[src/rtl/pipe_add_atr.sv]
// pipe_add_atr: chunked carry-pipelined add/sub/inc/pass with valid/ready stall; PIPE_ADD_SAT_EN adds unsigned saturation
module pipe_add_atr #(
    parameter int WIDTH  = 8,
    parameter int STAGES = 2
) (
    input  logic             clk,
    input  logic             rst,
    input  logic             in_valid,
    output logic             in_ready,
    input  logic [WIDTH-1:0] in_a,
    input  logic [WIDTH-1:0] in_b,
    input  logic             in_ci,
    input  logic [1:0]       in_mode,
    output logic             out_valid,
    input  logic             out_ready,
    output logic [WIDTH-1:0] out_sum,
    output logic             out_co
`ifdef PIPE_ADD_SAT_EN
    ,
    output logic             out_sat
`endif
);
    localparam int CW = WIDTH / STAGES;
    localparam logic [1:0] M_ADD  = 2'b00;
    localparam logic [1:0] M_SUB  = 2'b01;
    localparam logic [1:0] M_PASS = 2'b11;

    if (STAGES < 1 || WIDTH % STAGES != 0) begin : g_bad_cfg
        $error("pipe_add_atr: WIDTH must be a positive multiple of STAGES");
    end

    logic                           stall;
    logic [STAGES-1:0]              v_q, v_d, c_q, c_d;
    logic [STAGES-1:0][WIDTH-1:0]   a_q, a_d, b_q, b_d, s_q, s_d;
    logic [STAGES-1:0][1:0]         m_q, m_d;
`ifdef PIPE_ADD_SAT_EN
    logic                           sat_q, sat_d;
    assign out_sat = sat_q;
`endif

    assign stall     = out_valid & ~out_ready;
    assign in_ready  = ~stall;
    assign out_valid = v_q[STAGES-1];
    assign out_sum   = s_q[STAGES-1];
    assign out_co    = c_q[STAGES-1];

    // per stage: add one chunk with the carry registered by the previous stage, skew the rest along
    always_comb begin
        logic [WIDTH-1:0] pa, pb, ps;
        logic [1:0]       pm;
        logic [CW:0]      t;
        logic             pc, pv, co;
        int               j;
        v_d = v_q;
        c_d = c_q;
        a_d = a_q;
        b_d = b_q;
        s_d = s_q;
        m_d = m_q;
`ifdef PIPE_ADD_SAT_EN
        sat_d = sat_q;
`endif
        pa = '0;
        pb = '0;
        ps = '0;
        pm = '0;
        pc = 1'b0;
        pv = 1'b0;
        co = 1'b0;
        t  = '0;
        j  = 0;
        for (int k = 0; k < STAGES; k++) begin
            j  = (k > 0) ? k - 1 : 0;
            pa = (k == 0) ? in_a : a_q[j];
            pb = (k > 0) ? b_q[j] : (in_mode == M_ADD) ? in_b : (in_mode == M_SUB) ? ~in_b : '0;
            pc = (k > 0) ? c_q[j] : (in_mode == M_ADD) ? in_ci : (in_mode != M_PASS);
            pm = (k == 0) ? in_mode : m_q[j];
            pv = (k == 0) ? in_valid : v_q[j];
            ps = (k == 0) ? '0 : s_q[j];
            t  = {1'b0, pa[k*CW +: CW]} + {1'b0, pb[k*CW +: CW]} + {{CW{1'b0}}, pc};
            ps[k*CW +: CW] = t[CW-1:0];
            co = t[CW];
            if (!stall) begin
                v_d[k] = pv;
                a_d[k] = pa;
                b_d[k] = pb;
                m_d[k] = pm;
                s_d[k] = ps;
                c_d[k] = co;
            end
        end
        if (!stall) begin
            c_d[STAGES-1] = co & (pm != M_PASS);
`ifdef PIPE_ADD_SAT_EN
            sat_d = (pm == M_SUB) ? ~co : (pm != M_PASS) & co;
            s_d[STAGES-1] = !sat_d ? ps : (pm == M_SUB) ? '0 : '1;
`endif
        end
    end

    // stage registers; reset clears valids and the visible result
    always_ff @(posedge clk) begin
        if (rst) begin
            v_q <= '0;
            c_q <= '0;
            a_q <= '0;
            b_q <= '0;
            s_q <= '0;
            m_q <= '0;
`ifdef PIPE_ADD_SAT_EN
            sat_q <= 1'b0;
`endif
        end else begin
            v_q <= v_d;
            c_q <= c_d;
            a_q <= a_d;
            b_q <= b_d;
            s_q <= s_d;
            m_q <= m_d;
`ifdef PIPE_ADD_SAT_EN
            sat_q <= sat_d;
`endif
        end
    end
endmodule

[config.mk]
export PLATFORM = ihp-sg13g2
export DESIGN_NAME = pipe_add_atr
export DESIGN_NICKNAME = d
export VERILOG_FILES = /design/src/rtl/pipe_add_atr.sv
export SDC_FILE = /design/constraint.sdc
export NUM_CORES = 1
export LEC_CHECK = 0
export BUFFER_PORTS_ARGS = -buffer_cell sg13g2_buf_2
export CORE_MARGIN = 20
export CORE_UTILIZATION = 57
export CTS_BUF_LIST = sg13g2_buf_8
export DETAILED_ROUTE_END_ITERATION = 10
export GPL_TIMING_DRIVEN = 0
export PLACE_DENSITY = 0.86
export SYNTH_ARGS = -nofsm -noshare
export SYNTH_HDL_FRONTEND = slang
export SYNTH_SLANG_ARGS = --single-unit
[constraint.sdc]
create_clock -name clk -period 1.7 [get_ports clk]
set_clock_uncertainty 0.2 [all_clocks]
set_input_delay 0.425 -clock clk [delete_from_list [all_inputs] [get_ports clk]]
set_output_delay 0.425 -clock clk [all_outputs]
set_load 0.005 [all_outputs]
Word-level counts from Yosys, hierarchy flattened. Index checks and enable logic that the tools add are counted.

Register bits after elaboration: 34. Bits of input ports: 23. Output and inout bits: 11. Logic and storage cells: 23.

Add/sub/neg operators: 4. Equality and inequality tests: 3. Multiplexer cells: 3. Bitwise logic cells: 5. Reduce and logical (&&, ||, !) cells: 1.

Operators with widths (count): $mux 8 (2); $add 4x4->5 (2); $add 5x1->5 (2); $not 8->8 (1); $ne 2x2->1 const B (2); $and 1x1->1 (2); $eq 2x1->1 const B (1); $logic_not 2->1 (1); $not 1->1 (2); $mux 1 (1).

Longest topological paths before layout. Gate-level depths: netlist (run 1).

Word-level depth: 5. Mapped depth: 7. Gate-level depth less buffers: 6.

Worst setup path after synthesis (run 1). Ideal clock, no wire load.

Path type: in2reg. From: in in_mode[1]. To: reg s_q[3] (netlist bit). Library setup time: 0.118 ns. Arrival: 1.125 ns. Required time: 1.382 ns. Path slack: 0.257 ns. Stages: 7. Path buffers: 1. Cells stage by stage: buf_8 -> nand3b_1 -> a21o_1 -> a22oi_1 -> o21ai_1 -> or3_1 -> and4_1.

Longest elaborated chain between the ends: 5. Elaborated cells between the ends (all ways): 8. Those cells by class: add/sub: 2; eq/ne: 2; mux: 3; reduce/logical: 1.

Ends and longest elaborated chain: start: declaration (RTL line 13) `input logic [1:0] in_mode,`; $eq 2x1->1; $mux 8 (2 in series) (RTL line 75) `pb = (k > 0) ? b_q[j] : (in_mode == M_ADD) ? in_b : (in_mode == M_SUB) ? ~in_b : '0;`; $add 4x4->5 (RTL line 80) `t = {1'b0, pa[k*CW +: CW]} + {1'b0, pb[k*CW +: CW]} + {{CW{1'b0}}, pc};`; $add 5x1->5 (*) (RTL line 80); end signal: assignment (RTL line 108) `s_q <= '0;`; end signal: assignment (RTL line 118) `s_q <= s_d;`; end: declaration (RTL line 34) `logic [STAGES-1:0][WIDTH-1:0] a_q, a_d, b_q, b_d, s_q, s_d;`.

Every way passes the cells marked *; elsewhere a longest branch is shown, timed or not. A chain may end at the register's enable or synchronous reset.

Worst setup path after layout (run 1).
From: in out_ready. To: out in_ready.

Longest elaborated chain between the ends: 3.

Ends and longest elaborated chain: start: declaration (RTL line 15) `input logic out_ready,`; $not 1->1 (RTL line 41) `assign stall = out_valid & ~out_ready;`; $and 1x1->1 (RTL line 41); $not 1->1 (RTL line 42) `assign in_ready = ~stall;`; end: declaration (RTL line 9) `output logic in_ready,`.

Every way passes these cells.

==> results of run 1 <==
-- cell usage in the layout (no fill, tap or decap) --
| cell type | n |
|---|---|
| and2_2 | 1 |
| and4_1 | 1 |
| nand2_1 | 37 |
| buf_1 | 21 |
| nand3_1 | 8 |
| inv_2 | 1 |
| nor2b_1 | 2 |
| dfrbpq_1 | 26 |
| a21oi_1 | 20 |
| nand4_1 | 1 |
| a21o_1 | 6 |
| tiehi | 26 |
| nand3b_1 | 3 |
| inv_1 | 8 |
| nand2b_1 | 4 |
| o21ai_1 | 8 |
| xnor2_1 | 12 |
| mux2_1 | 1 |
| xor2_1 | 6 |
| buf_2 | 33 |
| a22oi_1 | 6 |
| buf_8 | 7 |
| nor2_1 | 19 |
| buf_4 | 2 |
| or3_1 | 1 |
| nor3_1 | 6 |
-- synthesized netlist by cell type, types with 2 or more instances --
| library cell | instances | area share (%) |
|---|---|---|
| nand2_1 | 37 | 9.5 |
| dfrbpq_1 | 26 | 45 |
| a21oi_1 | 20 | 6.4 |
| nor2_1 | 19 | 4.9 |
| buf_1 | 15 | 3.9 |
| xnor2_1 | 12 | 6.2 |
| nand3_1 | 8 | 2.6 |
| o21ai_1 | 8 | 2.6 |
| inv_1 | 7 | 1.3 |
| a21o_1 | 6 | 2.7 |
| a22oi_1 | 6 | 2.3 |
| nor3_1 | 6 | 1.9 |
| xor2_1 | 6 | 3.1 |
| nand2b_1 | 4 | 1.3 |
| nand3b_1 | 3 | 1.3 |
| nor2b_1 | 2 | 0.64 |
-- cell families (layout without fill, tap and decap cells) --
group	count (synthesis)	count (layout)	synth area share, %
buf+inv	25	72	6.87
simple gates	83	83	23.9
flops	26	26	45.1
mux	1	1	0.642
compound gates	40	40	14.0
xor+xnor	18	18	9.25
other cells	1	26	0.257
-- layer usage --
metal,GRT usage (%),vias up,wire (um)
Metal1,-,773,-
Metal2,17.3,587,3250
Metal3,9.03,16,2020
Metal4,0,0,81
Metal5,0,-,0
-- sequential cells by signal (all words and copies together) (netlist names) --
name / count
b_q: 4
c_q: 2
s_q: 4
a_q: 4
m_q: 2
out_sum: 8
v_q: 2
-- final timing paths --
| kind | startpoint | end | slack (ns) | depth (start not counted) |
|---|---|---|---|---|
| worst max register to register | v_q[1] | out_sum[2] | 0.35 | 8 |
| worst min-delay path | out_sum[0] | out_sum[0] | 0.09 | 2 |
| worst max-delay path | out_ready | in_ready | 0.09 | 7 |
| worst min register to register | out_sum[0] | out_sum[0] | 0.09 | 2 |
-- where the power goes --
group	internal, mW	switching [mW]
clock	0.221	0.145
sequential	0.886	0.0185
combinational	0.0892	0.0950
-- critical path, delay by kind of cell --
| family | cells | cell delay, ns |
|---|---|---|
| buffers and inverters | 6 | 0.50 |
| AND/OR/NAND/NOR | 1 | 0.06 |
-- repair_timing --
item	in CTS	in global routing
endpoints found under the setup margin	1	1
setup buffers	0	0
gates cloned	0	0
resized for setup	5	1
hold endpoints to repair	0	0
-- area by class of cell --
class / count / area (um^2)
multi-input combinational: 142 / 1350
sequential: 26 / 1270
fill: 224 / 994
timing repair buffer: 41 / 379
tie: 26 / 189
buffer: 17 / 149
clock buffer: 5 / 118
inverter: 7 / 39.9
clock inverter: 2 / 10.9
==> flow_summary.json, run 1 <==
{
  "detail_route.drc_violations": 0,
  "clk-insertion-delay-late_ns": 0.14,
  "cts_buffers": 5,
  "h_tree_depth": 2,
  "port_buffers": 32,
  "cts_hold_buffers": 0,
  "synth.yosys.warnings": 1,
  "fanout_violations": 0,
  "clock-root-buffer": "buf_8",
  "total_negative_slack_for_setup_checks_ns": 0,
  "area_growth_pct": 24.2,
  "timing.final.crit_period_ns": 1.61,
  "slew_headroom_pct": 89.8,
  "final-max-slew-violation-count": 0,
  "antenna-diode-count": 0,
  "via_count_of_the_first_global_routing_pass": 1393,
  "ant_nets": 0,
  "outcome": "finished, final reports clean",
  "post_route_core_utilization_pct": 77.9,
  "vdd_drop_max_v": 0.00295,
  "place_hpwl_um": 4390,
  "final_cells": 266,
  "synth_area_per_cell_um2": 14.6,
  "tap_cells": 0,
  "post_route_cells_drive_above_1_share_pct": 16.5,
  "clkSinkCount": 26,
  "place.gp.congestion": 0.492,
  "syn_inst": 194,
  "placed_cells": 260,
  "max_freq_mhz": 621,
  "worstPathRequired_ns": 1.07,
  "cts_tree": "built",
  "design.core.area_mm2": 0.00450,
  "largest_net_degree_at_the_start_of_global_routing": 9,
  "ioPinCount": 34,
  "antenna_found_initial": 0,
  "synth-main-ff-cell": "dfrbpq_1",
  "setup_slack_ns": 0.0908,
  "dpl_cell_area_mm2": 0.00336,
  "timing.critical_path.slowest_cell_delay_ns": 0.11,
  "wire_per_inst_um": 20.1,
  "dpl_worst_slack_ns": -0.247,
  "rsz0062_at_grt": "no",
  "worstPathCellList": "buf_2 > nor2b_1 > buf_2 > buf_8 > inv_2 > buf_4 > buf_2",
  "data_arrival_time_of_the_critical_path_ns": 0.98,
  "dr_total_vias": 1376,
  "worst_hold_margin_ns": 0.0854,
  "grt_overflow_total": 0,
  "ys_types": 25,
  "p_leak_nw": 78.9,
  "synth.cell_area_mm2": 0.00283,
  "drt_pre_antenna_iters": 4,
  "critical_path_class": "in -> out",
  "max_slew.worst_pin.slew_ns": 0.255,
  "initial_core_util_pct": 62.7,
  "fin_nets": 289,
  "path_max_fanout": 8,
  "die_area_mm2": 0.0122,
  "critical_path.slowest_cell": "buf_2",
  "path_clk_slew_ns": 0.03,
  "holdCritPathClass": "reg -> reg",
  "startpoint_type": "input port",
  "timing.max_cap.violations": 0,
  "wirelength_um": 5350,
  "viasPerCell": 5.17,
  "synth.ff_latch_count": 26,
  "synth_seq_area_share_pct": 45.1,
  "detailedRoute.firstIterationViolations": 51,
  "placement_rows": 17,
  "grt_first_pass_wirelength_um": 8580,
  "count_of_endpoints_failing_setup_in_the_final_report": 0,
  "pwr_density_cell_mw_per_mm2": 414,
  "timing.final.hold_violations": 0,
  "chipWidth_um": 110,
  "finalInstanceArea_mm2": 0.00351,
  "ratio_of_final_minimum_period_to_clock_period_pct": 94.7,
  "die_height_um": 110,
  "overall_global_routing_usage_pct": 6.32,
  "total_power_mw": 1.45,
  "library_cell_appearing_most_often_on_the_critical_path": "buf_2",
  "end_kind": "output port",
  "clk_buf_depth": 2
}
No activity file was read; power rests on OpenSTA's default activity.
==> run 2, diff against run 1 <==
--- a/config.mk
+++ b/config.mk
@@ -9,6 +9,7 @@
 export CORE_MARGIN = 20
 export CORE_UTILIZATION = 57
 export CTS_BUF_LIST = sg13g2_buf_8
+export CTS_CLUSTER_SIZE = 6
 export DETAILED_ROUTE_END_ITERATION = 10
 export GPL_TIMING_DRIVEN = 0
 export PLACE_DENSITY = 0.86
==> constraint.sdc (replaced) <==
create_clock -name clk -period 1.52 [get_ports clk]
set_clock_uncertainty 0.2 [all_clocks]
set_input_delay 0 -clock clk [delete_from_list [all_inputs] [get_ports clk]]
set_output_delay 0 -clock clk [all_outputs]
set_load 0.005 [all_outputs]
==> run 2 against run 1 <==
  * First-iteration DRC count rose by 16%
  * Global-route usage rose by 0.49 points
  * Sequential share of layout area fell by 1.8 points
  * Largest cell class unchanged
==> flow_summary.json, run 2 (synthesized netlist as in run 1, its figures left out) <==
{
  "max_freq_mhz": 717,
  "slew_headroom_pct": 90.1,
  "worstPathRequired_ns": 1.33,
  "grt_first_pass_wirelength_um": 9170,
  "wirelength_um": 5780,
  "tap_cells": 0,
  "timing.critical_path.slowest_cell_delay_ns": 0.21,
  "clock_power_share_pct": 24.8,
  "timing.critical_path.depth": 8,
  "placed_cells": 260,
  "hold_path_startpoint": "in_b[3]",
  "detail_route.drc_violations": 0,
  "timing.max_cap.violations": 0,
  "power.internal_mw": 1.35,
  "cts_buffers": 5,
  "multi_input_area_mm2": 0.00135,
  "reg2reg_from": "v_q[1]",
  "dr_total_vias": 1469,
  "area_growth_pct": 30.6,
  "end_kind": "flop",
  "path_clk_slew_ns": 0.03,
  "drt_pre_antenna_iters": 4,
  "data_arrival_time_of_the_critical_path_ns": 1.21,
  "place_hpwl_um": 4390,
  "cts_tree": "built",
  "chipWidth_um": 110,
  "h_tree_depth": 2,
  "global_route.usage.metal4_pct": 0,
  "reg2reg_setup_slack_ns": 0.13,
  "layout_commonest_cell": "nand2_1",
  "timing.final.hold_violations": 0,
  "detailedRoute.firstIterationViolations": 59,
  "overall_global_routing_usage_pct": 6.81,
  "clock-root-buffer": "buf_8",
  "ioPinCount": 34,
  "placement_rows": 17,
  "grt_overflow_total": 0,
  "worstPathCellList": "nor2b_1 > buf_2 > buf_2 > inv_1 > buf_1 > buf_1 > nand2_1 > a21oi_1",
  "port_buffers": 32,
  "max_slew.worst_pin.slew_ns": 0.247,
  "seq_power_share_pct": 61.4,
  "critical_path_class": "reg -> reg",
  "path_max_fanout": 8,
  "total_negative_slack_for_setup_checks_ns": 0,
  "via_count_of_the_first_global_routing_pass": 1463,
  "count_of_endpoints_failing_setup_in_the_final_report": 0,
  "power.net_switching_mw": 0.294,
  "startpoint_type": "flop",
  "clkSinkCount": 26,
  "power.share.combinational_pct": 13.7,
  "timing.final.crit_period_ns": 1.39,
  "filler_cell_count_in_the_final_layout": 202,
  "seq_area_mm2": 0.00127,
  "total_power_mw": 1.65,
  "clk_buf_depth": 2,
  "place.gp.congestion": 0.492,
  "dpl_cell_area_mm2": 0.00336,
  "p_leak_nw": 74.3,
  "final-max-slew-violation-count": 0,
  "vdd_drop_max_v": 0.00336,
  "pwr_density_cell_mw_per_mm2": 446,
  "ratio_of_final_minimum_period_to_clock_period_pct": 91.7,
  "cp-endpoint": "a_q[4]",
  "fin_nets": 302,
  "antenna-diode-count": 0,
  "timing.critical_path.from": "v_q[1]",
  "grt_util_metal3_pct": 9.24,
  "post_route_core_utilization_pct": 82.0,
  "viasPerCell": 5.27,
  "r2r_end": "a_q[4]",
  "critical_path.slowest_cell": "buf_1",
  "most-common-layout-cells": "nand2_1 (37), buf_2 (35), dfrbpq_1 (26), tiehi (26), buf_1 (22)",
  "post_route_cells_drive_above_1_share_pct": 15.4,
  "die_area_mm2": 0.0122,
  "final_cells": 279,
  "worst-r2r-cell-count": 8,
  "outcome": "finished, final reports clean",
  "die_height_um": 110,
  "clk-insertion-delay-late_ns": 0.14,
  "design.core.area_mm2": 0.00450,
  "critical_path.top_delay_family": "buffers and inverters",
  "global_route.peak_usage_layer": "Metal2",
  "netSwitchingFraction_pct": 17.8,
  "largest_register_ffs": 8,
  "rsz0062_at_grt": "no",
  "largest_net_degree_at_the_start_of_global_routing": 9,
  "wire_per_inst_um": 20.7,
  "cts_setup_buffers": 0,
  "holdCritPathClass": "in -> reg",
  "global_route.usage.metal2_pct": 19.3,
  "antenna_found_initial": 0,
  "ant_nets": 0,
  "path_buf_inv": 5,
  "fanout_violations": 0,
  "finalInstanceArea_mm2": 0.00369,
  "initial_core_util_pct": 62.7
}
## run 2: cell types whose count changed in the layout (fill, tap and decap cells not counted), sizes merged
cell	change
dlygate4sd3	+12
buf	+1
## run 2: worst min path at each step
stage	endpoint	slack, ns	cells past startpoint
5_1_grt	c_q[0]	0.02	5
3_5_place_dp	v_q[0]	-0.02	3
3_3_place_gp	a_q[4]	-0.03	3
6_report	c_q[0]	0.005	5
2_1_floorplan	a_q[4]	-0.09	2
4_1_cts	c_q[0]	0.003	5
## run 2: worst register-to-register path, stage delays in order (launching register included)
cell and delay (ns):
dfrbpq_1 0.17, nor2b_1 0.07, buf_2 0.09, buf_2 0.13, inv_1 0.08, buf_1 0.12, buf_1 0.21, nand2_1 0.10
a21oi_1 0.08
## run 2: what timing repair did
item / in CTS / in global routing
endpoints found under the hold margin: 14 / 0
setup endpoints to repair: 0 / 20
gates resized for setup: 0 / 2
hold buffers: 12 / 0
## run 2: metal layers
layer	share of wire, %	wire length, um
Metal5	0	0
Metal4	1.7	101
Metal3	38	2180
Metal2	61	3500
## run 2: power by group through the flow
stage | sequential [mW] | clock, mW | combinational [mW]
after floorplan | 1.01 | 0 | 0.133
after detailed placement | 1.02 | 0 | 0.201
after global routing | 1.02 | 0.442 | 0.250
after CTS | 1.01 | 0.415 | 0.222
after global placement | 1.02 | 0 | 0.190
final | 1.01 | 0.409 | 0.226
## run 2: final cells by class
cell class	instances	share of cell area (%)
inverters	7	1.03
tie cells	26	5.11
clock inverters	2	0.295
multi-input cells	142	36.6
clock buffers	5	3.20
repair buffers	53	15.0
flip-flops and latches	26	34.5
plain buffers	18	4.23
## run 2: through the flow
| stage | hold WS (ns) | setup slack, ns |
|---|---|---|
| 6_report | 0.00454 | 0.126 |
| 5_1_grt | 0.0224 | 0.0381 |
| 4_1_cts | 0.00329 | 0.0490 |
| 3_5_place_dp | -0.0230 | 0.0702 |
| 3_3_place_gp | -0.0254 | 0.234 |
| 2_1_floorplan | -0.0896 | 0.321 |
==> run 3, diff against run 2 <==
--- a/config.mk
+++ b/config.mk
@@ -8,7 +8,7 @@
 export BUFFER_PORTS_ARGS = -buffer_cell sg13g2_buf_2
 export CORE_MARGIN = 20
 export CORE_UTILIZATION = 57
-export CTS_BUF_LIST = sg13g2_buf_8
+export CTS_BUF_LIST = sg13g2_buf_4 sg13g2_buf_8
 export CTS_CLUSTER_SIZE = 6
 export DETAILED_ROUTE_END_ITERATION = 10
 export GPL_TIMING_DRIVEN = 0
==> run 3 against run 2 <==
  * Total power fell by 8.4%
  * First-iteration DRC count up 42%
  * Cell area up 0.54%
  * Critical endpoint unchanged
  * Sequential power about the same
==> flow_summary.json, run 3 (synthesized netlist as in run 1, its figures left out) <==
{
  "layout_commonest_cell": "nand2_1",
  "chipWidth_um": 110,
  "via_count_of_the_first_global_routing_pass": 1467,
  "fin_nets": 306,
  "outcome": "finished, final reports clean",
  "die_area_mm2": 0.0122,
  "dr_total_vias": 1459,
  "area_growth_pct": 31.3,
  "worstPathCellList": "dlygate4sd3_1 > buf_2 > nor2b_1 > buf_2 > buf_2 > inv_1 > buf_1 > buf_1 > nand2_1 > a21oi_1",
  "global_route.usage.metal2_pct": 19.7,
  "grt_util_metal3_pct": 9.06,
  "ant_nets": 0,
  "place_hpwl_um": 4390,
  "detail_route.drc_violations": 0,
  "p_leak_nw": 70.2,
  "timing.final.crit_period_ns": 1.41,
  "total_negative_slack_for_setup_checks_ns": 0,
  "hold_path_startpoint": "in_b[0]",
  "rsz0062_at_grt": "no",
  "max_slew.worst_pin.slew_ns": 0.235,
  "power.share.combinational_pct": 15.4,
  "global_route.peak_usage_layer": "Metal2",
  "viasPerCell": 5.16,
  "critical_path_class": "in -> reg",
  "reg2reg_setup_slack_ns": 0.11,
  "most-common-layout-cells": "nand2_1 (37), buf_2 (35), dfrbpq_1 (26), tiehi (26), buf_1 (22)",
  "critical_path.top_delay_family": "buffers and inverters",
  "end_kind": "flop",
  "cts_buffers": 5,
  "timing.max_cap.violations": 0,
  "startpoint_type": "input port",
  "place.gp.congestion": 0.492,
  "pwr_density_cell_mw_per_mm2": 407,
  "die_height_um": 110,
  "wire_per_inst_um": 20.7,
  "r2r_end": "a_q[4]",
  "grt_overflow_total": 0,
  "largest_register_ffs": 8,
  "timing.final.hold_violations": 0,
  "antenna_found_initial": 0,
  "hold_crit_endpoint": "s_q[0]",
  "post_route_cells_drive_above_1_share_pct": 15.2,
  "power.net_switching_mw": 0.276,
  "slew_headroom_pct": 90.6,
  "ioPinCount": 34,
  "antenna-diode-count": 0,
  "data_arrival_time_of_the_critical_path_ns": 1.28,
  "clk_buf_depth": 2,
  "clock_power_share_pct": 17.8,
  "timing.critical_path.slowest_cell_delay_ns": 0.34,
  "ratio_of_final_minimum_period_to_clock_period_pct": 92.8,
  "worst-r2r-cell-count": 8,
  "path_clk_slew_ns": 0.05,
  "netSwitchingFraction_pct": 18.3,
  "port_buffers": 32,
  "clock-root-buffer": "buf_4",
  "max_freq_mhz": 709,
  "design.core.area_mm2": 0.00450,
  "seq_power_share_pct": 66.8,
  "worst_hold_margin_ns": 0.0241,
  "tap_cells": 0,
  "clk-insertion-delay-late_ns": 0.19,
  "drt_pre_antenna_iters": 4,
  "wirelength_um": 5860,
  "power.internal_mw": 1.23,
  "min_delay_path_depth": 6,
  "h_tree_depth": 2,
  "fanout_violations": 0,
  "count_of_endpoints_failing_setup_in_the_final_report": 0,
  "path_max_fanout": 8,
  "path_buf_inv": 7,
  "grt_first_pass_wirelength_um": 9220,
  "reg2reg_from": "v_q[1]",
  "clkSinkCount": 26,
  "worstPathRequired_ns": 1.39,
  "cts_tree": "built",
  "library_cell_appearing_most_often_on_the_critical_path": "buf_2",
  "initial_core_util_pct": 62.7,
  "critical_path.slowest_cell": "dlygate4sd3_1",
  "placement_rows": 17,
  "vdd_drop_max_v": 0.00310,
  "overall_global_routing_usage_pct": 6.84,
  "detailedRoute.firstIterationViolations": 84,
  "largest_net_degree_at_the_start_of_global_routing": 9,
  "holdCritPathClass": "in -> reg",
  "final-max-slew-violation-count": 0,
  "global_route.usage.metal4_pct": 0
}
[run 3: repair_timing]
item | 4_1_cts | 5_1_grt
setup buffers | 0 | 0
setup endpoints to repair | 0 | 20
gates resized for setup | 0 | 2
hold buffers | 16 | 0
endpoints found under the hold margin | 18 | 0
[run 3: power groups by stage]
stage / clock [mW] / combinational [mW] / sequential (mW)
detailed placement: 0 / 0.201 / 1.02
CTS: 0.274 / 0.229 / 1.01
floorplan: 0 / 0.133 / 1.01
global route: 0.301 / 0.257 / 1.01
global placement: 0 / 0.190 / 1.02
finish: 0.268 / 0.233 / 1.01
[run 3: worst reg2reg max path: cells and delay by family, from the launching register on]
kind,cells,stage delay (ns)
compound gates,1,0.09
buf+inv,5,0.66
flops,1,0.18
simple gates,2,0.18
[run 3: worst max path at each step]
stage	start	to	cells after the start
detailed placement	v_q[1]	a_q[4]	8
CTS	v_q[1]	a_q[4]	8
finish	out_ready	a_q[4]	10
global placement	a_q[4]	out_sum[7]	6
floorplan	a_q[4]	out_sum[7]	6
global route	v_q[1]	a_q[4]	8
[run 3: area by class of cell]
class | count | area (um^2)
tie | 26 | 189
clock inverter | 2 | 10.9
multi-input combinational | 142 | 1350
inverter | 7 | 38.1
timing repair buffer | 57 | 621
fill | 210 | 793
sequential | 26 | 1270
clock buffer | 5 | 72.6
buffer | 18 | 156
[run 3: per-stage QoR]
step | util, % | setup WS (ns) | power [mW] | std cells | area [um^2]
4_1_cts | 82.3 | 0.0435 | 1.51 | 283 | 3710
5_1_grt | 82.4 | 0.0234 | 1.57 | 283 | 3710
6_report | 82.4 | 0.109 | 1.51 | 283 | 3710
2_1_floorplan | - | 0.321 | 1.15 | 219 | 3010
3_5_place_dp | 74.7 | 0.0702 | 1.22 | 260 | 3360
3_3_place_gp | 73.2 | 0.234 | 1.21 | 251 | 3300
[run 3: layer usage]
metal / part of all wire (%) / up-vias / routed length [um]
Metal5: 0 / - / 0
Metal4: 2.5 / 0 / 147
Metal3: 37 / 27 / 2190
Metal1: - / 809 / -
Metal2: 60 / 623 / 3520
